`src/rtl/parent_cap_pkg.sv`:
```
// Shared definitions for the PARENT cell capture FIFO: lane positions,
// pointer sizing and occupancy states.
package parent_cap_pkg;

  localparam int LANE_O0 = 0;
  localparam int LANE_O1 = 1;

  localparam int DEFAULT_DEPTH = 4;

  // Pointer width carries one extra MSB so full and empty are distinguishable.
  function automatic int ptr_w(input int depth);
    return $clog2(depth) + 1;
  endfunction

  typedef logic [ptr_w(DEFAULT_DEPTH)-1:0] count_t;

  typedef enum logic [1:0] {
    OCC_EMPTY   = 2'd0,
    OCC_PARTIAL = 2'd1,
    OCC_FULL    = 2'd2
  } occ_state_t;

endpackage

```
`src/rtl/parent_cap_mem.sv`:
```
// Register-array storage for the capture FIFO: one synchronous write port,
// one asynchronous read port, no reset on the contents.
module parent_cap_mem #(
  parameter int WIDTH = 2,
  parameter int DEPTH = 4
) (
  input  logic                     clk,
  input  logic                     we,
  input  logic [$clog2(DEPTH)-1:0] waddr,
  input  logic [WIDTH-1:0]         wdata,
  input  logic [$clog2(DEPTH)-1:0] raddr,
  output logic [WIDTH-1:0]         rdata
);

  logic [WIDTH-1:0] mem [DEPTH];

  always_ff @(posedge clk) begin
    if (we) begin
      mem[waddr] <= wdata;
    end
  end

  assign rdata = mem[raddr];

endmodule

```
`src/rtl/parent_capture_fifo.sv`:
```
// Capture FIFO behind the two-pin PARENT cell: buffers {O1, O0} words for a
// ready/valid consumer and reports occupancy and sticky overflow.
module parent_capture_fifo
  import parent_cap_pkg::*;
#(
  parameter int WIDTH = 2,
  parameter int DEPTH = 4
) (
  input  logic                   clk,
  input  logic                   rst_n,
  input  logic                   in_valid,
  input  logic [WIDTH-1:0]       in_data,
  output logic                   in_ready,
  output logic                   out_valid,
  output logic [WIDTH-1:0]       out_data,
  input  logic                   out_ready,
  output logic [$clog2(DEPTH):0] count,
  output logic                   full,
  output logic                   empty,
  output logic                   overflow,
  input  logic                   clr_overflow
);

  localparam int PW = ptr_w(DEPTH);
  localparam int AW = PW - 1;

  if (DEPTH < 2 || (DEPTH & (DEPTH - 1)) != 0) begin : g_bad_depth
    $error("parent_capture_fifo: DEPTH must be a power of two and at least 2");
  end
  if (WIDTH < 1) begin : g_bad_width
    $error("parent_capture_fifo: WIDTH must be at least 1");
  end

  logic [PW-1:0] wr_ptr;
  logic [PW-1:0] rd_ptr;
  logic [PW-1:0] occ_count;
  occ_state_t    occ;
  logic          push;
  logic          pop;

  // Occupancy is decoded from the pointer difference alone; no state register.
  assign occ_count = wr_ptr - rd_ptr;

  always_comb begin
    occ = OCC_PARTIAL;
    if (occ_count == '0) begin
      occ = OCC_EMPTY;
    end else if (occ_count == PW'(DEPTH)) begin
      occ = OCC_FULL;
    end
  end

  assign full      = (occ == OCC_FULL);
  assign empty     = (occ == OCC_EMPTY);
  assign count     = occ_count;
  assign in_ready  = !full;
  assign out_valid = !empty;

  assign push = in_valid && in_ready;
  assign pop  = out_valid && out_ready;

  always_ff @(posedge clk or negedge rst_n) begin
    if (!rst_n) begin
      wr_ptr   <= '0;
      rd_ptr   <= '0;
      overflow <= 1'b0;
    end else begin
      if (push) begin
        wr_ptr <= wr_ptr + PW'(1);
      end
      if (pop) begin
        rd_ptr <= rd_ptr + PW'(1);
      end
      // A dropped push outranks a coincident clear so no overflow goes unseen.
      if (in_valid && full) begin
        overflow <= 1'b1;
      end else if (clr_overflow) begin
        overflow <= 1'b0;
      end
    end
  end

  parent_cap_mem #(
    .WIDTH(WIDTH),
    .DEPTH(DEPTH)
  ) u_mem (
    .clk  (clk),
    .we   (push),
    .waddr(wr_ptr[AW-1:0]),
    .wdata(in_data),
    .raddr(rd_ptr[AW-1:0]),
    .rdata(out_data)
  );

endmodule

```
`config.mk`:
```
export PLATFORM = asap7
export DESIGN_NAME = parent_capture_fifo
export DESIGN_NICKNAME = d
export VERILOG_FILES = /design/src/rtl/parent_cap_pkg.sv /design/src/rtl/parent_cap_mem.sv /design/src/rtl/parent_capture_fifo.sv
export SDC_FILE = /design/constraint.sdc
export NUM_CORES = 1
export LEC_CHECK = 0
export BUFFER_PORTS_ARGS = -buffer_cell BUFx4_ASAP7_75t_R
export CAP_MARGIN = 25
export CELL_PAD_IN_SITES_DETAIL_PLACEMENT = 1
export CELL_PAD_IN_SITES_GLOBAL_PLACEMENT = 1
export CORE_MARGIN = 1.2
export CORE_UTILIZATION = 46
export CORNER = BC
export CTS_CLUSTER_DIAMETER = 5
export DETAILED_ROUTE_END_ITERATION = 12
export PLACE_DENSITY_LB_ADDON = 0.05
export SYNTH_ARGS = -nofsm -noshare
export SYNTH_HDL_FRONTEND = slang
export SYNTH_SLANG_ARGS = --single-unit
```
`constraint.sdc`:
```
# times in ps, capacitances in fF
create_clock -name clk -period 760 [get_ports clk]
set_clock_uncertainty 15 [all_clocks]
set_input_delay 152 -clock clk [delete_from_list [all_inputs] [get_ports clk]]
set_output_delay 152 -clock clk [all_outputs]
set_load 2 [all_outputs]
```
== Yosys cells after proc, flatten, opt, wreduce, memory -nomap -nowiden ==
Memory sizes are Yosys's and may differ from the RTL's.
Cells that the tools add are included.

* Flip-flop bits (word level): 7
* RAM bits: 8
* Input port bits: 7
* Output and inout port bits: 10
* Logic and storage cells: 23
* Memories kept: 1

* Add/subtract/negate cells: 3
* Equality and inequality tests: 2
* Mux-type cells: 6
* Reductions and logical operators: 8

{| class="wikitable"
|+ Memory list
! memory !! depth !! width !! read ports !! clocked after Yosys merged registers in !! write ports !! RTL line !! text
|-
| u_mem.mem || 4 || 2 || 1 || 0 || 1 || parent_cap_mem.sv:15 || <nowiki>logic [WIDTH-1:0] mem [DEPTH];</nowiki>
|}

{| class="wikitable"
|+ Operators by type and width
! kind !! count
|-
| 3-bit by 1-bit adder with 3-bit output (second input constant) || 2
|-
| 1-bit two-way mux || 4
|-
| 2-bit two-way mux || 2
|-
| 3-bit equality test (second input constant) || 1
|-
| 1-bit logical AND || 3
|-
| 3-bit logical NOT || 1
|-
| 3-bit subtractor || 1
|-
| 2-bit equality test (second input constant) || 1
|-
| 1-bit logical NOT || 2
|-
| 2-bit logical NOT || 1
|-
| 2-bit nonzero test || 1
|}

== Logic depth before layout (Yosys ltp) ==
Gate-level depths: netlist of run 1.

* Word-level depth: 9
* Depth in mapped cells: 8

== Cells and area by module ==
Synthesis of run 1 repeated with hierarchy kept, for this count alone.

* Cell total of the unflattened synthesis: 98
* Area total of the unflattened synthesis: 12.772 µm²

{| class="wikitable"
|+ Modules (own cells, without submodules)
! module !! instances !! cells each !! area an instance (µm²) !! seq. area each (µm²)
|-
| parent_capture_fifo || 1 || 47 || 6.605 || 2.654
|-
| parent_cap_mem || 1 || 51 || 6.167 || 2.333
|}

== Worst setup path after synthesis of run 1 ==
No wires, ideal clock.

* Path kind: register to output
* Start: reg rd_ptr[0]
* End: out out_valid
* Arrival: 208.6 ps
* Path slack: 384.4 ps
* Stages on the path, launching flop included: 9
* Path buffers: 0
* Cell sequence: DFFASRHQNx1 > INVx1 > NAND2x1 > FAx1 > XOR2x2 > XNOR2x2 > INVx2 > NOR2x1 > INVx1

* Word-level cells in the longest chain between the ends: 6
* Elaborated cells on any way between the ends: 7
* Those cells by class: add/sub: 1; eq/ne: 1; mux: 2; reduce/logical: 3

{| class="wikitable"
|+ Ends and longest elaborated chain
! item !! RTL line !! text
|-
| start, declared || parent_capture_fifo.sv:35 || <nowiki>logic [PW-1:0] rd_ptr;</nowiki>
|-
| start signal, assigned || parent_capture_fifo.sv:72 || <nowiki>rd_ptr <= rd_ptr + PW'(1);</nowiki>
|-
| 3-bit subtractor (*) || parent_capture_fifo.sv:42 || <nowiki>assign occ_count = wr_ptr - rd_ptr;</nowiki>
|-
| named net count[2] || parent_capture_fifo.sv:17 || <nowiki>output logic [$clog2(DEPTH):0] count,</nowiki>
|-
| 3-bit equality test || parent_capture_fifo.sv:48 || <nowiki>end else if (occ_count == PW'(DEPTH)) begin</nowiki>
|-
| 2-bit two-way mux || parent_capture_fifo.sv:48 ||
|-
| 2-bit two-way mux (*) || parent_capture_fifo.sv:46 || <nowiki>if (occ_count == '0) begin</nowiki>
|-
| 2-bit logical NOT (*) || parent_capture_fifo.sv:54 || <nowiki>assign empty = (occ == OCC_EMPTY);</nowiki>
|-
| named net empty || parent_capture_fifo.sv:19 || <nowiki>output logic empty,</nowiki>
|-
| 1-bit logical NOT (*) || parent_capture_fifo.sv:57 || <nowiki>assign out_valid = !empty;</nowiki>
|-
| end, declared || parent_capture_fifo.sv:14 || <nowiki>output logic out_valid,</nowiki>
|}

The timed path passes the listed nets; every way through them passes the cells marked *.

== Worst setup path after layout of run 1 ==
* Start: reg rd_ptr[0]
* End: out out_valid

* Word-level cells in the longest chain between the ends: 6
* Elaborated cells on any way between the ends: 7
* Those cells by class: add/sub: 1; eq/ne: 1; mux: 2; reduce/logical: 3

{| class="wikitable"
|+ Ends and longest elaborated chain
! item !! RTL line
|-
| 3-bit subtractor (*) || parent_capture_fifo.sv:42
|-
| 3-bit equality test || parent_capture_fifo.sv:48
|-
| 2-bit two-way mux || parent_capture_fifo.sv:48
|-
| 2-bit two-way mux (*) || parent_capture_fifo.sv:46
|-
| 2-bit logical NOT (*) || parent_capture_fifo.sv:54
|-
| 1-bit logical NOT (*) || parent_capture_fifo.sv:57
|}

Every way passes the cells marked *; elsewhere a longest branch is shown, timed or not.

==> impl_metrics.json, run 1 <==
{
  "crit_buf_inv": 4,
  "path_delay_family": "XOR/XNOR gates",
  "vias": 897,
  "die_height_um": 7.651,
  "clock_latency_ps": 31,
  "finalMaxSlewViolations": 0,
  "ys.flop_type": "DFFHQNx1",
  "fin_nets": 128,
  "drc": 0,
  "reg2reg_from": "rd_ptr[0]",
  "cp.depth": 9,
  "postCtsSetupRepairBufs": 0,
  "stdcell_area_um2": 15.56,
  "clkSlewWorstSetupHoldPaths_ps": 20,
  "slew_headroom_pct": 69.50,
  "finalWirelength_um": 250,
  "whs_path_depth": 2,
  "grt_max_degree": 17,
  "grt_pass1_vias": 919,
  "regArea_um2": 4.986,
  "period_minus_slack_ps": 449.0,
  "synthArstFlopShare_pct": 46.67,
  "grt-ovfl-total": 0,
  "synth.area.top_cells": "DFFASRHQNx1 (21%), DFFHQNx1 (18%), OA211x2 (11%)",
  "synth_comb_area_leader": "compound AO/OA/AOI/OAI gates",
  "ios": 17,
  "min_path_type": "reg -> reg",
  "hold_end": "u_mem.mem[0][0]",
  "ys_seq_area_share_pct": 39.31,
  "crit_path_start_kind": "flip-flop",
  "antenna_cells": 0,
  "dp_hpwl_um": 207.5,
  "synth_top_cell_area_share_pct": 20.92,
  "core_um2": 25.19,
  "fill_cells": 198,
  "rrSetupSlack_ps": 480,
  "synth_compound_area_share_pct": 26.44,
  "row_count": 18,
  "worstSetupPathType": "reg -> out",
  "cp.arrival_ps": 282,
  "status": "complete, no violations",
  "first_iter_violations": 9,
  "hold_buffers": 0,
  "synthAdderAreaFrac_pct": 1.609,
  "ys_seq_elements": 15,
  "cts-htree-levels": 1,
  "final-hold-violation-count": 0,
  "r2r_cells": 8,
  "rsz0062_at_grt": "false",
  "final_common_cell": "INVx1",
  "grt_pass1_wl_um": 412,
  "final_cell_mix": "INVx1 (19), BUFx4 (16), AO21x1 (12), OA211x2 (12)",
  "setup-tns-final_ps": 0,
  "wire_per_inst_um": 1.613,
  "synthDistinctLibCells": 21,
  "crit_top_cell": "INVx1",
  "fmax_mhz": 2227,
  "syn_inst": 96,
  "max_stage_delay_ps": 59,
  "synth_warnings": 1,
  "r2r_end": "rd_ptr[2]",
  "synth.largest_area_cell": "DFFASRHQNx1",
  "first_pass_iters": 2,
  "place_area_um2": 15.29,
  "hp-start": "u_mem.mem[0][0]",
  "crit_required_ps": 593,
  "cts-root-buf": "BUFx2",
  "synth-xor-area-share_pct": 12.64,
  "clockBufferDepth": 2,
  "avgViaCountPerCell": 5.787,
  "cts_buffers": 3,
  "cts.sinks": 15,
  "worst_setup_path_end_kind": "primary output",
  "worstSetupStartpoint": "rd_ptr[0]",
  "multi_input_area_um2": 6.474,
  "drive_gt1_share_pct": 39.50,
  "crit_chain": "INVx1, NAND2x1, FAx1, XOR2x2, XNOR2x2, INVx2, NOR2x1, INVx1, BUFx4",
  "io_buffers": 16,
  "die_area_um2": 58.54,
  "fp.dieW_um": 7.651,
  "cts_tree": "done",
  "postRouteAntennaNets": 0,
  "areaGrowthSynthToFinish_pct": 22.64,
  "synthSimpleGateAreaFrac_pct": 10.34,
  "min_period_over_period_pct": 59.08,
  "post_synth.cell_area_avg_um2": 0.1321,
  "ctsResizeCount": 0,
  "start_util_pct": 50.35,
  "synth_area_um2": 12.69,
  "grt_usage_pct": 5.580,
  "tightest_slew_ps": 97.59,
  "setup_viol": 0,
  "max_cap_violations": 0,
  "crit_fanout": 16,
  "cp_slowest_cell": "DFFASRHQNx1",
  "gp_congestion": 0.5144
}
state kept, by name, summed over array words and instances (netlist names):
name / flops
overflow: 1
wr_ptr: 3
u_mem.mem: 8
rd_ptr: 3
metal layers:
layer	vias to the layer above	wire length [um]	track usage [%]
M5	0	10	2.386
M2	490	92	10.61
M1	350	-	-
M6	0	0	0
M7	-	0	0
M4	13	21	2.611
M3	44	125	11.59
cell families (layout without fill, tap and decap cells):
logic type / Yosys count / in the layout
AO/OA/AOI/OAI: 32 / 32
flip-flops: 15 / 15
XOR/XNOR: 10 / 10
adder cells (fa/ha/maj): 1 / 1
AND/OR/NAND/NOR: 15 / 15
other: 1 / 7
buffers and inverters: 22 / 39
area by class of cell:
cell class              instances  area share (%)
repair buffers                 16           10.50
well taps                      36           6.748
clock inverters                 1          0.2812
inverters                      19           5.436
flip-flops and latches         15           32.05
clock buffers                   3           1.406
tie cells                       7           1.968
multi-input cells              58           41.61
cell usage after synthesis, drive strengths merged, types with 2 or more instances:
master	count
OAI21	4
INV	19
AO21	12
OA211	12
AND3	4
BUF	3
NAND2	5
DFFASRHQN	7
XNOR2	8
NOR2	4
DFFHQN	8
XOR2	2
OA21	3
how the worst max path moves through the flow:
stage | slack, ps | endpoint
floorplan | 384 | out_valid
global placement | 352 | out_valid
detailed placement | 347 | out_valid
CTS | 309 | out_valid
global route | 299 | out_valid
finish | 311 | out_valid
worst reg2reg max path, stage delays in order (launching register included):
cell         delay [ps]
DFFASRHQNx1          59
INVx1                26
NAND2x1              12
FAx1                 20
XOR2x2               32
XNOR2x2              41
INVx2                19
OA211x2              24
XNOR2x2              21
through the flow:
step | setup slack [ps] | utilization, % | hold WS [ps] | instances
2_1_floorplan | 384.4 | - | 28.65 | 102
5_1_grt | 299.2 | 61.75 | 32.97 | 155
3_5_place_dp | 347.0 | 60.71 | 30.72 | 151
4_1_cts | 309.1 | 61.75 | 31.00 | 155
6_report | 311.0 | 61.75 | 30.74 | 155
3_3_place_gp | 352.0 | 60.71 | 30.07 | 151
Power of run 1 is not shown: default switching activity piles up to over one toggle a cycle in this logic, so the estimate is an artifact.
==> run 2, diff against run 1 <==
--- a/config.mk
+++ b/config.mk
@@ -10,7 +10,7 @@
 export CELL_PAD_IN_SITES_DETAIL_PLACEMENT = 1
 export CELL_PAD_IN_SITES_GLOBAL_PLACEMENT = 1
 export CORE_MARGIN = 1.2
-export CORE_UTILIZATION = 46
+export CORE_UTILIZATION = 39
 export CORNER = BC
 export CTS_CLUSTER_DIAMETER = 5
 export DETAILED_ROUTE_END_ITERATION = 12
==> constraint.sdc (replaced) <==
# times in ps, capacitances in fF
create_clock -name clk -period 390 [get_ports clk]
set_clock_uncertainty 15 [all_clocks]
set_input_delay 78 -clock clk [delete_from_list [all_inputs] [get_ports clk]]
set_output_delay 78 -clock clk [all_outputs]
set_load 2 [all_outputs]
==> impl_metrics.json, run 2 (synthesized netlist as in run 1, its figures left out) <==
{
  "finalMaxSlewViolations": 0,
  "fill_cells": 218,
  "wl_m4_um": 15,
  "crit_top_cell": "INVx1",
  "clockBufferDepth": 2,
  "cts.sinks": 15,
  "wire_per_inst_um": 1.438,
  "multi_input_area_um2": 6.474,
  "max_cap_violations": 0,
  "cts_buffers": 3,
  "worst_setup_path_end_kind": "primary output",
  "drc": 0,
  "regArea_um2": 4.986,
  "core_um2": 30.33,
  "avgViaCountPerCell": 5.500,
  "final_common_cell": "INVx1",
  "crit_path_start_kind": "flip-flop",
  "ios": 17,
  "tightest_slew_ps": 73.55,
  "drive_gt1_share_pct": 40.83,
  "crit_fanout": 16,
  "min_period_over_period_pct": 95.19,
  "die_height_um": 8.103,
  "crit_chain": "INVx1, NAND2x1, FAx1, XOR2x2, XNOR2x2, INVx2, NOR2x1, INVx1, BUFx4",
  "period_minus_slack_ps": 371.2,
  "largest-register": "u_mem.mem",
  "rsz0062_at_grt": "false",
  "row_count": 20,
  "final-hold-violation-count": 0,
  "clkSlewWorstSetupHoldPaths_ps": 19,
  "reg_top3": "u_mem.mem x8, rd_ptr x3, wr_ptr x3",
  "cts-root-buf": "BUFx2",
  "cp_slowest_cell": "DFFASRHQNx1",
  "gp_congestion": 0.4749,
  "grt_max_degree": 17,
  "io_buffers": 16,
  "grt-ovfl-total": 0,
  "dp_hpwl_um": 191.1,
  "wl_m3_um": 108,
  "hold_buffers": 0,
  "rrSetupSlack_ps": 113,
  "final_cell_mix": "INVx1 (18), BUFx4 (16), AO21x1 (12), OA211x2 (12)",
  "antenna_cells": 0,
  "cts_tree": "done",
  "grt_pass1_wl_um": 389,
  "start_util_pct": 41.83,
  "finalWirelength_um": 230,
  "min_path_type": "in -> async",
  "postRouteAntennaNets": 0,
  "status": "complete, no violations",
  "crit_required_ps": 297,
  "areaGrowthSynthToFinish_pct": 24.48,
  "ctsResizeCount": 0,
  "first_iter_violations": 16,
  "fp.dieW_um": 8.103,
  "wl_m2_um": 95,
  "largest_reg_flops": 8,
  "setup-tns-final_ps": 0,
  "slew_headroom_pct": 77.01,
  "max_stage_delay_ps": 58,
  "cp.arrival_ps": 278,
  "cts-htree-levels": 1,
  "fin_nets": 129,
  "vias": 880,
  "fmax_mhz": 2694,
  "clock_latency_ps": 31,
  "grt_pass1_vias": 900,
  "grt_usage_pct": 4.514,
  "first_pass_iters": 2,
  "holdWs_ps": 27.52,
  "postCtsSetupRepairBufs": 0,
  "die_area_um2": 65.66,
  "worstSetupPathType": "reg -> out",
  "setup_viol": 0
}
[run 2: final timing paths]
check,endpoint,cells after the start,from
max,out_valid,9,rd_ptr[0]
min,overflow,1,rst_n
max reg2reg,rd_ptr[2],8,rd_ptr[0]
min reg2reg,u_mem.mem[0][0],2,u_mem.mem[0][0]
max in group asynchronous,wr_ptr[2],1,rst_n
min in group clk,u_mem.mem[0][0],2,u_mem.mem[0][0]
[run 2: per-layer routing]
layer  share of wire, %  vias up  global-route usage, %
M2                   41      485                  10.21
M7                    0        -                      0
M6                    0        0                      0
M1                    -      352                      -
M5                  4.8        0                  1.952
M3                   47       31                  8.388
M4                  6.5       12                  1.661
[run 2: area by class of cell]
class,count,area share [%]
Clock buffer,4,1.847
Inverter,19,5.356
Multi-Input combinational cell,58,41.00
Sequential cell,15,31.58
Tap cell,40,7.387
Tie cell,7,1.939
Timing Repair Buffer,17,10.90
[run 2: per-stage QoR]
step / worst slack (ps) / instance area (um^2) / utilization (%) / cells
2_1_floorplan: 88.38 / 12.95 / - / 102
3_3_place_gp: 59.30 / 15.50 / 51.11 / 156
3_5_place_dp: 55.48 / 15.50 / 51.11 / 156
4_1_cts: 18.49 / 15.79 / 52.07 / 160
5_1_grt: 6.429 / 15.79 / 52.07 / 160
6_report: 18.77 / 15.79 / 52.07 / 160
[run 2: critical path, delay by kind of cell (launching register included)]
family,cells,cell delay [ps]
flops,1,58
fa+ha+maj,1,20
buf+inv,4,69
xor+xnor,2,73
simple gates,2,25
Power of run 2 is left out for the same reason.
==> run 3, diff against run 2 <==
--- a/config.mk
+++ b/config.mk
@@ -5,12 +5,13 @@
 export SDC_FILE = /design/constraint.sdc
 export NUM_CORES = 1
 export LEC_CHECK = 0
+export ABC_AREA = 1
 export BUFFER_PORTS_ARGS = -buffer_cell BUFx4_ASAP7_75t_R
 export CAP_MARGIN = 25
 export CELL_PAD_IN_SITES_DETAIL_PLACEMENT = 1
 export CELL_PAD_IN_SITES_GLOBAL_PLACEMENT = 1
 export CORE_MARGIN = 1.2
-export CORE_UTILIZATION = 39
+export CORE_UTILIZATION = 40
 export CORNER = BC
 export CTS_CLUSTER_DIAMETER = 5
 export DETAILED_ROUTE_END_ITERATION = 12
==> impl_metrics.json, run 3 <==
{
  "first_iter_violations": 22,
  "core_um2": 33.68,
  "gp_congestion": 0.4751,
  "ys_seq_area_share_pct": 34.34,
  "first_pass_iters": 3,
  "max_cap_violations": 0,
  "worstSetupPathType": "reg -> out",
  "wl_m4_um": 13,
  "synth.largest_area_cell": "DFFASRHQNx1",
  "tightest_slew_ps": 77.66,
  "final_cell_mix": "INVx1 (22), NAND2x1 (18), BUFx4 (16)",
  "cp_slowest_cell": "DFFASRHQNx1",
  "ctsResizeCount": 0,
  "largest-register": "u_mem.mem",
  "cts-root-buf": "BUFx2",
  "largest_reg_flops": 8,
  "drc": 0,
  "r2r_cells": 7,
  "synth_area_um2": 14.52,
  "synth.area.top_cells": "DFFASRHQNx1 (18%), DFFHQNx1 (16%), NAND2x1 (11%)",
  "cp.arrival_ps": 248,
  "crit_path_start_kind": "flip-flop",
  "fill_cells": 246,
  "hp-start": "overflow",
  "final_common_cell": "INVx1",
  "postCtsSetupRepairBufs": 0,
  "synthArstFlopShare_pct": 46.67,
  "fmax_mhz": 2936,
  "syn_inst": 111,
  "areaGrowthSynthToFinish_pct": 21.99,
  "io_buffers": 16,
  "top_layer_used": "M5",
  "cts-htree-levels": 1,
  "grt_pass1_vias": 946,
  "worst_setup_path_end_kind": "primary output",
  "vias": 931,
  "rsz0062_at_grt": "false",
  "drive_gt1_share_pct": 27.61,
  "fp.dieW_um": 8.425,
  "synth_warnings": 1,
  "die_height_um": 8.425,
  "antenna_cells": 0,
  "row_count": 21,
  "min_path_type": "reg -> reg",
  "whs_path_depth": 1,
  "cts_buffers": 3,
  "status": "complete, no violations",
  "min_period_over_period_pct": 87.34,
  "finalMaxSlewViolations": 0,
  "wire_per_inst_um": 1.449,
  "post_synth.cell_area_avg_um2": 0.1308,
  "grt_max_degree": 12,
  "hold_buffers": 0,
  "setup-tns-final_ps": 0,
  "cts.sinks": 15,
  "wl_m3_um": 118,
  "dp_hpwl_um": 217.6,
  "clkSlewWorstSetupHoldPaths_ps": 20,
  "max_stage_delay_ps": 73,
  "ys_seq_elements": 15,
  "synthDistinctLibCells": 24,
  "grt_usage_pct": 4.989,
  "finalWirelength_um": 255,
  "clockBufferDepth": 2,
  "avgViaCountPerCell": 5.290,
  "period_minus_slack_ps": 340.6,
  "grt_pass1_wl_um": 431,
  "final-hold-violation-count": 0,
  "reg_top3": "u_mem.mem x8, rd_ptr x3, wr_ptr x3",
  "path_delay_family": "flip-flops",
  "wl_m2_um": 102,
  "clock_latency_ps": 32,
  "crit_chain": "OR2x2, FAx1, XOR2x1, XOR2x2, NAND2x1, INVx1, BUFx4",
  "crit_required_ps": 297,
  "fin_nets": 143,
  "rrSetupSlack_ps": 118,
  "r2r_end": "wr_ptr[0]",
  "crit_buf_inv": 2,
  "synth_top_cell_area_share_pct": 18.27,
  "slew_headroom_pct": 75.73,
  "setup_viol": 0,
  "grt-ovfl-total": 0,
  "regArea_um2": 4.986,
  "hold_end": "overflow",
  "postRouteAntennaNets": 0,
  "multi_input_area_um2": 8.106,
  "reg2reg_from": "rd_ptr[0]",
  "crit_fanout": 11,
  "start_util_pct": 43.12,
  "die_area_um2": 70.98,
  "ys.flop_type": "DFFHQNx1",
  "ios": 17,
  "cts_tree": "done",
  "yosysMostFrequentCell": "INVx1",
  "synth_common_cells": "INVx1 (22), NAND2x1 (18), OAI21x1 (11)"
}
-- run 3: cell count changes after synthesis, moves of 4 or more --
cell | before | now
AO21x1 | 12 | 2
INVx1 | 18 | 22
NAND2x1 | 5 | 18
NAND3x1 | 0 | 8
OA211x2 | 12 | 0
OAI21x1 | 4 | 11
XNOR2x2 | 8 | 0
XOR2x2 | 2 | 9
-- run 3: area by class of cell --
type | count | area share (%)
well taps | 42 | 6.914
multi-input cells | 68 | 45.76
clock buffers | 4 | 1.646
inverters | 23 | 5.761
flip-flops and latches | 15 | 28.15
tie cells | 7 | 1.728
repair buffers | 17 | 10.04
-- run 3: worst max path at each step --
stage               from    to  slack (ps)  depth (start not counted)
5_1_grt        rd_ptr[0]  full          38                          7
3_5_place_dp   rd_ptr[0]  full          86                          7
2_1_floorplan  wr_ptr[0]  full         103                          7
4_1_cts        rd_ptr[0]  full          48                          7
6_report       rd_ptr[0]  full          49                          7
3_3_place_gp   rd_ptr[0]  full          89                          7
-- run 3: kinds of logic (layout without fill, tap and decap cells) --
| family | count (synthesis) | in the layout | synth area share, % |
|---|---|---|---|
| AOI/OAI and AO/OA | 18 | 18 | 14.56 |
| DFF | 15 | 15 | 34.34 |
| xor gates and xnor gates | 10 | 10 | 11.14 |
| other | 1 | 7 | 0.3012 |
| buffers and inverters | 27 | 44 | 9.538 |
| adders and majority gates | 1 | 1 | 1.406 |
| and+or+nand+nor | 39 | 39 | 28.71 |
-- run 3: per-stage QoR --
step	cell area [um^2]	utilization [%]	setup WS [ps]	hold slack, ps	cells
final	17.71	52.60	49.38	24.41	176
after global routing	17.71	52.60	38.22	24.19	176
after CTS	17.71	52.60	48.30	24.91	176
after detailed placement	17.42	51.73	86.28	24.76	172
after global placement	17.28	51.30	89.25	24.37	171
after floorplan	14.78	-	103.0	22.80	117
-- run 3: per-layer routing --
| layer | global-route usage, % | vias up |
|---|---|---|
| M7 | 0 | - |
| M6 | 0 | 0 |
| M5 | 2.427 | 0 |
| M4 | 1.550 | 19 |
| M3 | 9.775 | 36 |
| M2 | 10.78 | 504 |
| M1 | - | 372 |
Power of run 3 is left out for the same reason.
